`src/rtl/instr_fetcher.sv`:
```
// instr_fetcher: byte-serial instruction fetch stage feeding instr_decoder.
// Reads one byte per memory transaction starting at the requested PC. Bytes
// are packed little-endian and the decoder is consulted after each byte.
// The finished instruction is then offered downstream over valid/ready.

`ifndef INSN_GROUP_NEED_MORE_BYTES
`define INSN_GROUP_NEED_MORE_BYTES 8'hFF
`endif

module instr_fetcher #(
  parameter int unsigned ADDR_WIDTH = 16
) (
  input  logic                  clk,
  input  logic                  reset_n,
  input  logic                  start,
  input  logic [ADDR_WIDTH-1:0] pc_in,
  input  logic                  flush,
  output logic [ADDR_WIDTH-1:0] mem_addr,
  output logic                  mem_rd,
  input  logic [7:0]            mem_data,
  input  logic                  mem_ack,
  output logic [31:0]           dec_instr,
  output logic [1:0]            dec_op_len,
  input  logic [2:0]            dec_len,
  input  logic [7:0]            dec_group,
  output logic                  out_valid,
  input  logic                  out_ready,
  output logic [31:0]           out_instr,
  output logic [2:0]            out_len,
  output logic [7:0]            out_group,
  output logic [ADDR_WIDTH-1:0] out_pc,
  output logic [ADDR_WIDTH-1:0] out_next_pc
);

  localparam int unsigned INSTR_W  = 32;
  localparam int unsigned CNT_W    = 3;
  localparam int unsigned OPLEN_W  = 2;
  localparam int unsigned GROUP_W  = 8;
  localparam logic [CNT_W-1:0]   MAX_LEN    = 3'd4;
  localparam logic [OPLEN_W-1:0] MAX_OP_LEN = 2'd2;

  localparam logic [1:0] S_IDLE  = 2'd0;
  localparam logic [1:0] S_FETCH = 2'd1;
  localparam logic [1:0] S_EVAL  = 2'd2;
  localparam logic [1:0] S_OUT   = 2'd3;

  logic [1:0]            state_q,    state_d;
  logic [ADDR_WIDTH-1:0] pc_q,       pc_d;
  logic [INSTR_W-1:0]    instr_q,    instr_d;
  logic [CNT_W-1:0]      cnt_q,      cnt_d;
  logic [OPLEN_W-1:0]    op_len_q,   op_len_d;
  logic                  op_phase_q, op_phase_d;

  logic                  mem_rd_d;
  logic [ADDR_WIDTH-1:0] mem_addr_d;
  logic                  out_valid_d;
  logic [INSTR_W-1:0]    out_instr_d;
  logic [CNT_W-1:0]      out_len_d;
  logic [GROUP_W-1:0]    out_group_d;
  logic [ADDR_WIDTH-1:0] out_pc_d;
  logic [ADDR_WIDTH-1:0] out_next_pc_d;

  logic [CNT_W-1:0]      len_clamp_c;

  // Decoder view is the captured bytes and the current opcode length.
  assign dec_instr  = instr_q;
  assign dec_op_len = op_len_q;

  // Decoder may report lengths beyond what a 32-bit word can hold.
  assign len_clamp_c = (dec_len > MAX_LEN) ? MAX_LEN : dec_len;

  // State register and all registered outputs.
  always_ff @(posedge clk or negedge reset_n) begin
    if (!reset_n) begin
      state_q     <= S_IDLE;
      pc_q        <= '0;
      instr_q     <= '0;
      cnt_q       <= '0;
      op_len_q    <= '0;
      op_phase_q  <= 1'b1;
      mem_rd      <= 1'b0;
      mem_addr    <= '0;
      out_valid   <= 1'b0;
      out_instr   <= '0;
      out_len     <= '0;
      out_group   <= '0;
      out_pc      <= '0;
      out_next_pc <= '0;
    end else begin
      state_q     <= state_d;
      pc_q        <= pc_d;
      instr_q     <= instr_d;
      cnt_q       <= cnt_d;
      op_len_q    <= op_len_d;
      op_phase_q  <= op_phase_d;
      mem_rd      <= mem_rd_d;
      mem_addr    <= mem_addr_d;
      out_valid   <= out_valid_d;
      out_instr   <= out_instr_d;
      out_len     <= out_len_d;
      out_group   <= out_group_d;
      out_pc      <= out_pc_d;
      out_next_pc <= out_next_pc_d;
    end
  end

  // Next-state and next-output logic; flush overrides every transition.
  always_comb begin
    state_d       = state_q;
    pc_d          = pc_q;
    instr_d       = instr_q;
    cnt_d         = cnt_q;
    op_len_d      = op_len_q;
    op_phase_d    = op_phase_q;
    mem_rd_d      = mem_rd;
    mem_addr_d    = mem_addr;
    out_valid_d   = out_valid;
    out_instr_d   = out_instr;
    out_len_d     = out_len;
    out_group_d   = out_group;
    out_pc_d      = out_pc;
    out_next_pc_d = out_next_pc;

    if (flush) begin
      state_d     = S_IDLE;
      mem_rd_d    = 1'b0;
      out_valid_d = 1'b0;
    end else begin
      case (state_q)
        S_IDLE: begin
          // Late acks from an abandoned read land here and are ignored.
          if (start) begin
            pc_d       = pc_in;
            instr_d    = '0;
            cnt_d      = '0;
            op_len_d   = '0;
            op_phase_d = 1'b1;
            mem_rd_d   = 1'b1;
            mem_addr_d = pc_in;
            state_d    = S_FETCH;
          end
        end

        S_FETCH: begin
          // Request and address stay put until memory answers.
          if (mem_ack) begin
            instr_d[{cnt_q[1:0], 3'b000} +: 8] = mem_data;
            cnt_d    = cnt_q + 3'd1;
            mem_rd_d = 1'b0;
            if (op_phase_q) begin
              op_len_d = (op_len_q == MAX_OP_LEN) ? MAX_OP_LEN : op_len_q + 2'd1;
            end
            state_d = S_EVAL;
          end
        end

        S_EVAL: begin
          // Opcode is complete once the decoder stops asking or hits two bytes.
          if ((dec_group != `INSN_GROUP_NEED_MORE_BYTES) || (op_len_q == MAX_OP_LEN)) begin
            op_phase_d = 1'b0;
          end
          if (cnt_q < len_clamp_c) begin
            mem_rd_d   = 1'b1;
            mem_addr_d = pc_q + ADDR_WIDTH'(cnt_q);
            state_d    = S_FETCH;
          end else begin
            out_valid_d   = 1'b1;
            out_instr_d   = instr_q;
            out_len_d     = cnt_q;
            out_group_d   = dec_group;
            out_pc_d      = pc_q;
            out_next_pc_d = pc_q + ADDR_WIDTH'(cnt_q);
            state_d       = S_OUT;
          end
        end

        S_OUT: begin
          // start is deliberately not looked at here.
          if (out_ready) begin
            out_valid_d = 1'b0;
            state_d     = S_IDLE;
          end
        end

        default: begin
          state_d = S_IDLE;
        end
      endcase
    end
  end

endmodule
```
`config.mk`:
```
export PLATFORM = asap7
export DESIGN_NAME = instr_fetcher
export DESIGN_NICKNAME = d
export VERILOG_FILES = /design/src/rtl/instr_fetcher.sv
export SDC_FILE = /design/constraint.sdc
export NUM_CORES = 1
export LEC_CHECK = 0
export BUFFER_PORTS_ARGS = -buffer_cell BUFx2_ASAP7_75t_R
export CAP_MARGIN = 20
export CELL_PAD_IN_SITES_DETAIL_PLACEMENT = 0
export CELL_PAD_IN_SITES_GLOBAL_PLACEMENT = 1
export CORE_UTILIZATION = 30
export CORNER = TC
export DETAILED_ROUTE_END_ITERATION = 6
export GPL_TIMING_DRIVEN = 0
export PLACE_DENSITY = 0.6
export SYNTH_ARGS = -nofsm -noshare
export SYNTH_HDL_FRONTEND = slang
export SYNTH_SLANG_ARGS = --single-unit
```
`constraint.sdc`:
```
# times in ps, capacitances in fF
create_clock -name clk -period 285 [get_ports clk]
set_clock_uncertainty 5 [all_clocks]
set_input_delay 14.25 -clock clk [delete_from_list [all_inputs] [get_ports clk]]
set_output_delay 14.25 -clock clk [all_outputs]
set_load 2 [all_outputs]
```
# Word-level counts from Yosys, hierarchy flattened

Cells that the tools add are included.

Add/subtract/negate cells: 4
Magnitude comparators: 2
Equal/unequal tests: 15
Shift operators: 2
Mux-type cells: 33
Bitwise operators: 2
Reductions and logical operators: 15

Operators by type and width:

| kind                                                                   | count |
|---|---|
| 32-bit two-way mux                                                     | 2 |
| 32-bit one-hot mux with 2 select lines                                 | 1 |
| 32-bit bitwise mux                                                     | 1 |
| 16-bit two-way mux                                                     | 2 |
| 16-bit one-hot mux with 2 select lines                                 | 1 |
| 8-bit by 7-bit variable shift with 32-bit output, first input constant | 1 |
| 8-bit by 7-bit variable part select with 32-bit output                 | 1 |
| 2-bit two-way mux                                                      | 9 |
| 16-bit by 3-bit adder with 16-bit output                               | 1 |
| 4-bit AND reduction                                                    | 4 |
| 3-bit != test, second input constant                                   | 5 |
| 3-bit AND reduction                                                    | 4 |
| 2-bit != test, second input constant                                   | 5 |
| 3-bit two-way mux                                                      | 3 |
| 1-bit two-way mux                                                      | 8 |
| 8-bit != test, second input constant                                   | 1 |
| 2-bit one-hot mux with 4 select lines                                  | 1 |
| 5-bit negator with 7-bit output                                        | 1 |
| 2-bit == test, second input constant                                   | 3 |
| 3-bit one-hot mux with 2 select lines                                  | 1 |
| 5-bit AND reduction                                                    | 1 |
| 1-bit one-hot mux with 2 select lines                                  | 2 |
| 2-bit one-hot mux with 2 select lines                                  | 1 |
| 2-bit nonzero test                                                     | 2 |
| other kinds (11)                                                       | 12 |

Register bits after elaboration: 149
Input bits: 41
Output and inout bits: 127
Logic and storage cells: 87

# Longest topological paths before layout

Gate-level depths: netlist of run 1.

Word-level depth: 6
Gate-level depth with buffers: 8
Depth with buffers taken out: 7

# Least setup slack after synthesis of run 1

OpenSTA, ideal clock, no wires.

Path type: flip-flop to flip-flop
Start point: reg cnt_q[0]
End point: reg mem_addr[14]
Library setup time: 23.5 ps
Arrival: 288.2 ps
Slack: -31.7 ps
Stages on the path, launching flop included: 9
Buffers on the path: 1
Cell sequence: DFFASRHQNx1 > BUFx2 > NOR2x1 > FAx1 > MAJx2 > OR5x1 > AO21x1 > AND5x1 > AOI21x1

Word-level cells in the longest chain between the ends: 3

Ends and longest elaborated chain:

| what                                                                                   | RTL line | RTL |
|---|---|---|
| start, declared                                                                        | 50       | `logic [CNT_W-1:0] cnt_q, cnt_d;` |
| start signal, assigned                                                                 | 93       | `cnt_q <= cnt_d;` |
| 16-bit by 3-bit adder with 16-bit output or 3-bit less-than comparator (tied branches) | 164, 162 |  |
| 16-bit two-way mux or 2-bit != test (tied branches)                                    | -        |  |
| 16-bit one-hot mux with 2 select lines or 4-bit AND reduction (tied branches)          | -        |  |
| end signal, assigned                                                                   | 97       | `mem_addr <= mem_addr_d;` |
| end, declared                                                                          | 18       | `output logic [ADDR_WIDTH-1:0] mem_addr,` |

Parallel ways exist; a longest one is shown, timed or not. The select of a mux whose other input is x is not followed.
A chain may end at the register's enable or synchronous reset.

# Final worst setup path of run 1

Start point: reg cnt_q[0]
End point: reg mem_addr[15]

Same word-level chain as after synthesis.

==> results of run 1 <==
==> metal layers <==
layer | vias up | share of wire
M4 | 110 | 0.075
M3 | 409 | 0.46
M2 | 4692 | 0.42
M6 | 0 | 0
M5 | 0 | 0.038
M7 | - | 0
M1 | 3092 | -
==> timing repair <==
| item | CTS | global route |
|---|---|---|
| gates cloned | 3 | 9 |
| setup endpoints to repair | 110 | 115 |
| hold buffers | 123 | 0 |
| pin swaps | 22 | 11 |
| endpoints found under the hold margin | 179 | 0 |
| setup buffers | 21 | 11 |
| gates resized for setup | 58 | 84 |
==> cell type report <==
type | instances | area, um^2 | area share
buffer | 31 | 5.04 | 0.0332
clock buffer | 18 | 3.54 | 0.0233
clock inverter | 14 | 1.88 | 0.0124
inverter | 150 | 6.62 | 0.0436
multi-input combinational | 369 | 39.3 | 0.259
sequential | 149 | 56.5 | 0.372
tap | 136 | 3.97 | 0.0261
tie | 149 | 6.52 | 0.0429
timing repair buffer | 336 | 28.5 | 0.188
==> power by group <==
| part | switching, W | internal [W] | total, W |
|---|---|---|---|
| clock | 0.000284 | 0.000287 | 0.000571 |
| combinational | 0.000352 | 0.000355 | 0.000707 |
| sequential | 0.0000628 | 0.000687 | 0.000750 |
| total | 0.000699 | 0.00133 | 0.00203 |
==> registers in the layout (all words and copies together), names as in the netlist, 2 cells and up <==
| signal | count |
|---|---|
| out_next_pc | 16 |
| out_pc | 16 |
| mem_addr | 16 |
| dec_op_len | 2 |
| cnt_q | 3 |
| out_group | 8 |
| dec_instr | 32 |
| out_instr | 32 |
| pc_q | 16 |
| state_q | 2 |
| out_len | 3 |
==> stage by stage <==
stage          setup slack (ps)  instances  cell area [um^2]  setup TNS [ps]
2_1_floorplan             -18.6        848               109           -77.0
3_3_place_gp               -135       1151               125           -5290
3_5_place_dp              -51.0       1154               127           -3611
4_1_cts                   -27.3       1333               145            -371
5_1_grt                   -32.5       1352               152           -1344
6_report                  -26.8       1352               152            -578
==> cell families after synthesis <==
group | after synthesis
AOI/OAI and AO/OA | 189
buffers and inverters | 182
and+or+nand+nor | 163
DFF | 149
xor gates and xnor gates | 14
adders and majority gates | 2
other | 1
==> placed cells by master, fill, tap and decap left out, drive strengths merged, types with 2 or more instances in the layout <==
cell / instances
AOI21: 4
OR5: 2
OR3: 16
CKINVDC: 2
AO21: 59
XNOR2: 11
OA211: 13
OR4: 6
XOR2: 3
DFFASRHQN: 149
AND3: 6
AND2: 35
AO22: 19
NAND3: 2
TIEHI: 149
OAI21: 4
OA21: 72
INV: 162
AO32: 16
NOR2: 10
BUF: 385
OR2: 14
NAND2: 67
AND4: 5
==> worst max-delay path, delay by kind of cell (launching register included) <==
kind                   cells  cell delay, ps
flip-flops                 1              68
buffers and inverters      2              45
AO/OA/AOI/OAI              2              61
XOR/XNOR                   1              26
AND/OR/NAND/NOR            2              97
==> how the worst max path moves through the flow <==
stage	startpoint	to	slack [ps]	cells past startpoint
6_report	cnt_q[0]$_DFFE_PN0P_	mem_addr[15]$_DFFE_PN0P_	-27	7
5_1_grt	cnt_q[0]$_DFFE_PN0P_	mem_addr[15]$_DFFE_PN0P_	-33	7
4_1_cts	cnt_q[0]$_DFFE_PN0P_	mem_addr[15]$_DFFE_PN0P_	-27	7
3_5_place_dp	cnt_q[1]$_DFFE_PN0P_	out_next_pc[1]$_DFFE_PN0P_	-51	7
3_3_place_gp	reset_n	op_phase_q$_DFFE_PN1P_	-135	1
2_1_floorplan	cnt_q[0]$_DFFE_PN0P_	mem_addr[14]$_DFFE_PN0P_	-19	8
==> results.md, run 1 <==
* CTS H-tree lvls at 4
* Max Clk Rate at ~3200 MHz
* Grt M2 use at 0.200
* Reg2reg setup slack at -27 ps
* M3 WL at 1.34 mm
* Async set-reset flop share out of synthesis at 1.00
* Post-Syn Instances at 700
* Synth area leader: DFFASRHQNx1
* Xor-xnor portion of the synthesized cell area at 0.0225
* Max_slew headroom at 0.628
* Worst skew pair latency at 86 ps
* Tmin final at between 300 and 400 ps
* Violated checks: negative setup slack
* Largest family of logic cells by synthesized area: compound AO/OA/AOI/OAI gates
* CP cell instances: BUFx3, BUFx3, OA222x2, OR4x1, OR4x1, XNOR2x1, OA211x2
* Clock sinks at about 150
* Lkg Pwr at roughly 130 nW
* Area of the mapped netlist at roughly 100 um^2
* Placer Congestion at between 0.5 and 0.6
* Worst Setup End Kind: register
* Synth area leaders: DFFASRHQNx1 55%, OA21x2 7.2%, INVx1 6.4%, NAND2x1 5.6%, AO21x1 4.9%
* Final WL at between 2 and 3 mm
* Row count at 68
* Power Density at 13400 nW/um^2
* Final Hold Slack at 5.09 ps
* Pin count of the biggest net entering global routing at 49
* Required @ worst endpoint at 357 ps
* Fillers at 1853
* # diodes at 0
* Total power at 0.00203 W
* R2R cell count at 7
* M4 WL at approximately 220 um
* Adder-cell share of the synthesized area at 0.00327
* #FFs+latches synth at approximately 150
* Core area at ~340 um^2
* Critical Path Slowest Stage Cell: DFFASRHQNx1
* Routed Antenna Nets at 0
* Count leader, synth: INVx1
* Slew Viols, Final at 0
* Yosys warning count at 1
* Syn Area/Cell at 0.147 um^2
* TritonCTS buffer count at 17
* Slew @ Worst Pin at 119 ps
* Max VDD drop at roughly 4.3 mV
* Sequential share of the synthesized area at 0.551
* Top cells by instance count after synthesis: 150 x INVx1, 149 x DFFASRHQNx1, 72 x OA21x2, 66 x NAND2x1, 58 x AO21x1
* Simple-Gate Fraction of Synth Area at 0.143
* Main synth FF type: DFFASRHQNx1
* Tcrit/Tclk final at 1.09
* Worst Path Arrival at 383 ps
* Final Hold Fails at 0
* Ratio of cells with drive above 1 in the final layout at 0.478
* CP Launch Type: register
* Busiest grt layer: M2
* Clock Tree Buf Depth at 2
* Critical R2R Launch: cnt_q[0]$_DFFE_PN0P_
* Vias in the first global route at 7642
* Vias per Instance at 6.14
* Final worst-path setup slack at -26.8 ps
* Tot GR Track Use at 0.0825
* CTS clock-pin slew for the worst setup and hold paths at 17 ps
* DRC at 0
* Hold Crit Start: mem_data[6]
* Status: complete, but fails checks
* Die X at 20.5 um
* Netlist cell types at 33
* # IOs at 168
* Area Overhead vs Synth at 48.0%
* Cells on Worst Hold Path at 5
* Compound-Gate Fraction of Synth Area at 0.192
* Nets at between 1000 and 1500
* CTS Root Cell: BUFx4
* Drt initial violations at 146
* Setup Crit Path Kind: register to register
* CP max FO at 4
* Via count at roughly 8300
* Placed wire-length estimate at approximately 2 mm
* Largest stage delay, worst path at 68 ps
* DR pass1 iterations at 3
* M3 Track Usage GR at 0.157
* Die height at 20.5 um
* TritonCTS clock tree: built
* First-pass GRT wire length at 4.21 mm
* Wire per inst at 2.13 um
* M4 Use GR at 0.0253
* Die area at approximately 420 um^2
* Final Core Density at 0.449
* HP Class: input port to register
* Initial core utilization at 0.303
* Max Cap Viol at 0
* Grt ovf at 0
* FF-to-FF End: mem_addr[15]$_DFFE_PN0P_
* RSZ-0062 raised after global routing: yes
* Setup violations, final at 79
* IO Port Bufs at 167
* M2 WL at 1.22 mm
* Share of the synthesized area in the top cell type at 0.551
* Hold EP: dec_instr[14]$_DFFE_PN0P_
No activity file was read; power rests on OpenSTA's default activity.
==> run 2: changes to the inputs <==
==> config.mk (replaced) <==
export PLATFORM = asap7
export DESIGN_NAME = instr_fetcher
export DESIGN_NICKNAME = d
export VERILOG_FILES = /design/src/rtl/instr_fetcher.sv
export SDC_FILE = /design/constraint.sdc
export NUM_CORES = 1
export LEC_CHECK = 0
export BUFFER_PORTS_ARGS = -buffer_cell BUFx2_ASAP7_75t_R
export CAP_MARGIN = 20
export CORE_UTILIZATION = 35
export CORNER = TC
export DETAILED_ROUTE_END_ITERATION = 6
export GPL_TIMING_DRIVEN = 0
export PLACE_DENSITY = 0.57
export SYNTH_ARGS = -nofsm -noshare
export SYNTH_HDL_FRONTEND = slang
export SYNTH_SLANG_ARGS = --single-unit
==> results.md, run 2 (same netlist as run 1, synthesis figures left out) <==
* Status: complete, but fails checks (unchanged)
* Violated checks: negative setup slack (unchanged)
* Core area at 290 um^2 (was 338 um^2)
* Clock Tree Buf Depth at 2 (unchanged)
* Die height at 19.1 um (was 20.5 um)
* DR pass1 iterations at 4 (was 3)
* Slew Viols, Final at 0 (unchanged)
* Slew @ Worst Pin at 162 ps (was 119 ps)
* Largest stage delay, worst path at 71 ps (was 68 ps)
* Required @ worst endpoint at 345 ps (was 357 ps)
* IO Port Bufs at 167 (unchanged)
* DP Cell Count at 1144 (was 1154)
* Max VDD drop at 4.36 mV (was 4.26 mV)
* Tmin final at 310 ps (was 312 ps)
* Setup Crit Path Kind: register to register (unchanged)
* Worst Setup End Kind: register (unchanged)
* CP delay by family, top: simple AND/OR/NAND/NOR gates (unchanged)
* Power Density at 13400 nW/um^2 (about the same)
* Nets at 1253 (was 1245)
* Row count at 63 (was 68)
* Non-Filler Instances at 1350 (was 1352)
* # diodes at 0 (unchanged)
* Lkg Pwr at 127 nW (was 128 nW)
* Placer Congestion at 0.545 (was 0.559)
* Vias per Instance at 6.18 (was 6.14)
* Worst skew pair latency at 85 ps (was 86 ps)
* Tot GR Track Use at 0.0895 (was 0.0825)
* Max Cap Viol at 0 (unchanged)
* CP cell instances: BUFx6f, NOR2x2, FAx1, MAJx2, OR5x1, AO21x1, AND5x1, AOI21x1 (was BUFx3, BUFx3, OA222x2, OR4x1, OR4x1, XNOR2x1, OA211x2)
* Routed Antenna Nets at 0 (unchanged)
* Area Overhead vs Synth at 48.1% (was 48.0%)
* Final Hold Slack at 4.16 ps (was 5.09 ps)
* Final Hold Fails at 0 (unchanged)
* Vias in the first global route at 7583 (was 7642)
* Tcrit/Tclk final at 1.09 (about the same)
* Area of placed instances at 126 um^2 (was 127 um^2)
* Grt ovf at 0 (unchanged)
* Most frequent cells in the layout: 293 x BUFx2, 149 x DFFASRHQNx1, 149 x TIEHIx1 (was 295 x BUFx2, 149 x DFFASRHQNx1, 149 x TIEHIx1)
* Die area at 365 um^2 (was 420 um^2)
* Final Instance Area at 152 um^2 (about the same)
* Max Clk Rate at 3230 MHz (was 3210 MHz)
* First-pass GRT wire length at 4.06 mm (was 4.21 mm)
* CTS Root Cell: BUFx4 (unchanged)
* CTS H-tree lvls at 4 (unchanged)
* Ratio of cells with drive above 1 in the final layout at 0.469 (was 0.478)
* Worst Path Arrival at 369 ps (was 383 ps)
* RSZ-0062 raised after global routing: yes (unchanged)
* Via count at 8349 (was 8303)
* Pin count of the biggest net entering global routing at 45 (was 49)
* Setup TNS at -1191 ps (was -578 ps)
* Final worst-path setup slack at -24.5 ps (was -26.8 ps)
* CTS clock-pin slew for the worst setup and hold paths at 16 ps (was 17 ps)
* Critical Path Slowest Stage Cell: DFFASRHQNx1 (unchanged)
* Max_slew headroom at 0.493 (was 0.628)
* Die X at 19.1 um (was 20.5 um)
* CP max FO at 6 (was 4)
* Clock sinks at 149 (unchanged)
* Final WL at 2.78 mm (was 2.89 mm)
* Commonest non-fill, non-tap cell in the layout: BUFx2 (unchanged)
* Drt initial violations at 137 (was 146)
* CP bufs+invs at 1 (was 2)
* TritonCTS buffer count at 17 (unchanged)
* # IOs at 168 (unchanged)
* CP Launch Type: register (unchanged)
* DRC at 0 (unchanged)
* Setup violations, final at 89 (was 79)
* TritonCTS clock tree: built (unchanged)
* Wire per inst at 2.06 um (was 2.13 um)
* HP Class: input port to register (unchanged)
* Placed wire-length estimate at 1.91 mm (was 2.00 mm)
* Initial core utilization at 0.353 (was 0.303)
==> run 2: layer usage <==
layer  vias to the layer above  part of all wire  wire length, um  track usage
M1                        3108                 -                -            -
M2                        4588              0.39             1080        0.213
M3                         544              0.47             1320        0.172
M4                         109              0.10              278       0.0298
M5                           0             0.035               96       0.0253
M6                           0                 0                0            0
M7                           -                 0                0            0
==> run 2: worst min-delay path: cells and delay by family <==
kind	cells	cell delay, ps
buffers and inverters	4	70
AO/OA/AOI/OAI	1	22
==> run 2: through the flow <==
| step | utilization | worst slack [ps] | total power, W |
|---|---|---|---|
| final | 0.523 | -24.5 | 0.00203 |
| after global routing | 0.523 | -30.6 | 0.00210 |
| after CTS | 0.502 | -21.8 | 0.00203 |
| after detailed placement | 0.435 | -48.4 | 0.00139 |
| after global placement | 0.431 | -130 | 0.00139 |
| after floorplan | - | -18.6 | 0.00118 |
==> run 2: final timing paths <==
path / from / to / slack [ps] / cells after the start
hold / removal: flush / mem_rd$_DFFE_PN0P_ / 4 / 5
max in group asynchronous: reset_n / out_instr[27]$_DFFE_PN0P_ / 181 / 7
min in group asynchronous: reset_n / out_pc[13]$_DFFE_PN0P_ / 11 / 6
setup / recovery: cnt_q[0]$_DFFE_PN0P_ / mem_addr[14]$_DFFE_PN0P_ / -25 / 8
hold reg to reg: op_phase_q$_DFFE_PN1P_ / op_phase_q$_DFFE_PN1P_ / 52 / 1
setup reg to reg: cnt_q[0]$_DFFE_PN0P_ / mem_addr[14]$_DFFE_PN0P_ / -25 / 8
==> run 2: cell type report <==
| type | count | area, um^2 |
|---|---|---|
| fill | 1529 | 138 |
| sequential | 149 | 56.5 |
| multi-input combinational | 369 | 38.7 |
| timing repair buffer | 344 | 28.5 |
| inverter | 150 | 6.59 |
| tie | 149 | 6.52 |
| buffer | 31 | 5.22 |
| tap | 126 | 3.67 |
| clock buffer | 17 | 3.37 |
| clock inverter | 15 | 2.90 |
==> run 2: report_power, final <==
group          total [W]  switching, W  leakage (nW)  internal, W
Sequential      0.000744     0.0000572          25.1     0.000687
Combinational   0.000709      0.000353          94.9     0.000356
Clock           0.000579      0.000298          7.17     0.000281
==> run 2: timing repair <==
item,in CTS,in global routing
setup buffers,27,14
gates resized for setup,57,72
endpoints found under the hold margin,147,1
pin swaps,20,24
hold buffers,120,1
cloned,2,11
setup endpoints to repair,109,119
==> run 3: changes to the inputs <==
--- a/config.mk
+++ b/config.mk
@@ -9,8 +9,10 @@
 export CAP_MARGIN = 20
 export CORE_UTILIZATION = 35
 export CORNER = TC
+export CTS_BUF_LIST = BUFx4_ASAP7_75t_R
 export DETAILED_ROUTE_END_ITERATION = 6
 export GPL_TIMING_DRIVEN = 0
+export MAX_ROUTING_LAYER = M5
 export PLACE_DENSITY = 0.57
 export SYNTH_ARGS = -nofsm -noshare
 export SYNTH_HDL_FRONTEND = slang
==> results.md, run 3 (same netlist as run 1, synthesis figures left out) <==
* Gate power share at 0.379 (was 0.349)
* M3 WL at 1.30 mm (was 1.32 mm)
* First-pass GRT wire length at 4.08 mm (was 4.06 mm)
* HP Class: input port to register (unchanged)
* Cells on Worst Hold Path at 5 (unchanged)
* Slew Viols, Final at 0 (unchanged)
* Clock network fraction of total power at 0.226 (was 0.285)
* Setup violations, final at 89 (unchanged)
* Vias in the first global route at 7608 (was 7583)
* Placed wire-length estimate at 1.91 mm (unchanged)
* Nets at 1244 (was 1253)
* Wire per inst at 2.07 um (was 2.06 um)
* Hold EP: pc_q[1]$_DFFE_PN0P_ (was mem_rd$_DFFE_PN0P_)
* Footprint of the multi-input gates at 39.0 um^2 (was 38.7 um^2)
* Setup Crit Path Kind: register to register (unchanged)
* Worst Setup End Kind: register (unchanged)
* P_sw at 0.000692 W (was 0.000709 W)
* Total power at 0.00188 W (was 0.00203 W)
* Vias per Instance at 6.24 (was 6.18)
* CP max FO at 6 (unchanged)
* DRC at 0 (unchanged)
* IO Port Bufs at 167 (unchanged)
* Reg2reg setup slack at -27 ps (was -25 ps)
* Max Cap Viol at 0 (unchanged)
* Grt ovf at 0 (unchanged)
* Final WL at 2.78 mm (about the same)
* FF-to-FF End: mem_addr[14]$_DFFE_PN0P_ (unchanged)
* Final Hold Slack at 3.99 ps (was 4.16 ps)
* Hold Crit Start: pc_in[1] (was flush)
* Cell Int Power at 0.00118 W (was 0.00132 W)
* Final Instance Area at 149 um^2 (was 152 um^2)
* Area Overhead vs Synth at 45.4% (was 48.1%)
* Status: complete, but fails checks (unchanged)
* Core area at 290 um^2 (unchanged)
* Reg area at 56.5 um^2 (unchanged)
* DR pass1 iterations at 4 (unchanged)
* Tcrit/Tclk final at 1.10 (was 1.09)
* Critical R2R Launch: cnt_q[0]$_DFFE_PN0P_ (unchanged)
* CTS Root Cell: BUFx4 (unchanged)
* Area of placed instances at 126 um^2 (unchanged)
* Routed Antenna Nets at 0 (unchanged)
* Slew @ Worst Pin at 165 ps (was 162 ps)
* Worst skew pair latency at 78 ps (was 85 ps)
* Die height at 19.1 um (unchanged)
* Power Density at 12600 nW/um^2 (was 13400 nW/um^2)
* # IOs at 168 (unchanged)
* Highest Signal Layer: M5 (unchanged)
* CTS clock-pin slew for the worst setup and hold paths at 31 ps (was 16 ps)
* Ratio of cells with drive above 1 in the final layout at 0.472 (was 0.469)
* Fillers at 1543 (was 1529)
* Switching share of power at 0.369 (was 0.349)
* RSZ-0062 raised after global routing: yes (unchanged)
* CTS H-tree lvls at 4 (unchanged)
* Pin count of the biggest net entering global routing at 45 (unchanged)
* Tot GR Track Use at 0.118 (was 0.0895)
* Die area at 365 um^2 (unchanged)
* Clock sinks at 149 (unchanged)
* Initial core utilization at 0.353 (unchanged)
* Worst Path Arrival at 366 ps (was 369 ps)
* Via count at 8372 (was 8349)
* M2 WL at 1.11 mm (was 1.08 mm)
* Final Hold Fails at 0 (unchanged)
* CP Launch Type: register (unchanged)
* Max VDD drop at 4.25 mV (was 4.36 mV)
* # diodes at 0 (unchanged)
* Drt initial violations at 164 (was 137)
* Final worst-path setup slack at -27.1 ps (was -24.5 ps)
* Commonest non-fill, non-tap cell in the layout: BUFx2 (unchanged)
* Clock Tree Buf Depth at 2 (unchanged)
* Lkg Pwr at 121 nW (was 127 nW)
* Tmin final at 312 ps (was 310 ps)
* Max_slew headroom at 0.484 (was 0.493)
* TritonCTS buffer count at 17 (unchanged)
* Row count at 63 (unchanged)
* Final Core Density at 0.514 (was 0.523)
* Sequential power share at 0.395 (was 0.366)
* Required @ worst endpoint at 339 ps (was 345 ps)
* Max Clk Rate at 3200 MHz (was 3230 MHz)
* Die X at 19.1 um (unchanged)
* Most frequent cells in the layout: 291 x BUFx2, 149 x DFFASRHQNx1, 149 x TIEHIx1 (was 293 x BUFx2, 149 x DFFASRHQNx1, 149 x TIEHIx1)
* Placer Congestion at 0.581 (was 0.545)
* TritonCTS clock tree: built (unchanged)
* M4 WL at 258 um (was 278 um)
* R2R cell count at 8 (unchanged)
* Violated checks: negative setup slack (unchanged)
## run 3: cell count changes in the layout (fill, tap and decap cells not counted), moves of 4 or more
cell     previous run  this run
BUFx10             16         0
BUFx4               3        18
NAND2x1            60        55
NAND2x2             7        12
BUFx12f            16        12
## run 3: repair_timing
action,in CTS,in global routing
gates resized for setup,72,56
setup buffers,32,4
hold buffers,120,1
pin swaps,20,16
setup endpoints to repair,109,119
hold endpoints to repair,124,1
cloned,3,6
## run 3: worst max-delay path by stage
stage	from	endpoint	slack [ps]
4_1_cts	cnt_q[0]$_DFFE_PN0P_	mem_addr[14]$_DFFE_PN0P_	-23
6_report	cnt_q[0]$_DFFE_PN0P_	mem_addr[14]$_DFFE_PN0P_	-27
2_1_floorplan	cnt_q[0]$_DFFE_PN0P_	mem_addr[14]$_DFFE_PN0P_	-19
3_5_place_dp	cnt_q[1]$_DFFE_PN0P_	out_next_pc[1]$_DFFE_PN0P_	-48
3_3_place_gp	reset_n	op_phase_q$_DFFE_PN1P_	-131
5_1_grt	cnt_q[0]$_DFFE_PN0P_	mem_addr[14]$_DFFE_PN0P_	-32
## run 3: layout make-up
type	instances	share of cell area
timing repair buffer	335	0.184
inverter	150	0.0443
tap	126	0.0246
sequential	149	0.379
multi-input combinational	369	0.261
buffer	31	0.0320
tie	149	0.0437
clock buffer	17	0.0116
clock inverter	15	0.0195
## run 3: power by group through the flow
stage	Sequential [W]	Clock (W)	Combinational, W
6_report	0.000741	0.000423	0.000712
4_1_cts	0.000740	0.000427	0.000709
5_1_grt	0.000747	0.000446	0.000746
2_1_floorplan	0.000752	0	0.000425
3_3_place_gp	0.000763	0	0.000625
3_5_place_dp	0.000762	0	0.000632
## run 3: worst max-delay path, cell delays in order (launching register included)
cell         delay (ps)
DFFASRHQNx1          75
BUFx6f               27
NOR2x2               10
FAx1                 24
MAJx2                43
OR5x1                45
AO21x1               22
AND5x1               26
AOI21x1              15
## run 3: metrics by stage
| step | setup WS [ps] | TNS [ps] | instances |
|---|---|---|---|
| finish | -27.1 | -907 | 1341 |
| global route | -32.5 | -1596 | 1341 |
| CTS | -23.5 | -557 | 1331 |
| detailed placement | -48.5 | -3402 | 1144 |
| global placement | -131 | -4319 | 1141 |
| floorplan | -18.6 | -77.0 | 848 |
## run 3: layer usage
layer,up-vias,track usage
M1,3090,-
M2,4643,0.215
M3,527,0.174
M4,112,0.0287
M5,0,0.0255
M6,0,-
M7,-,-
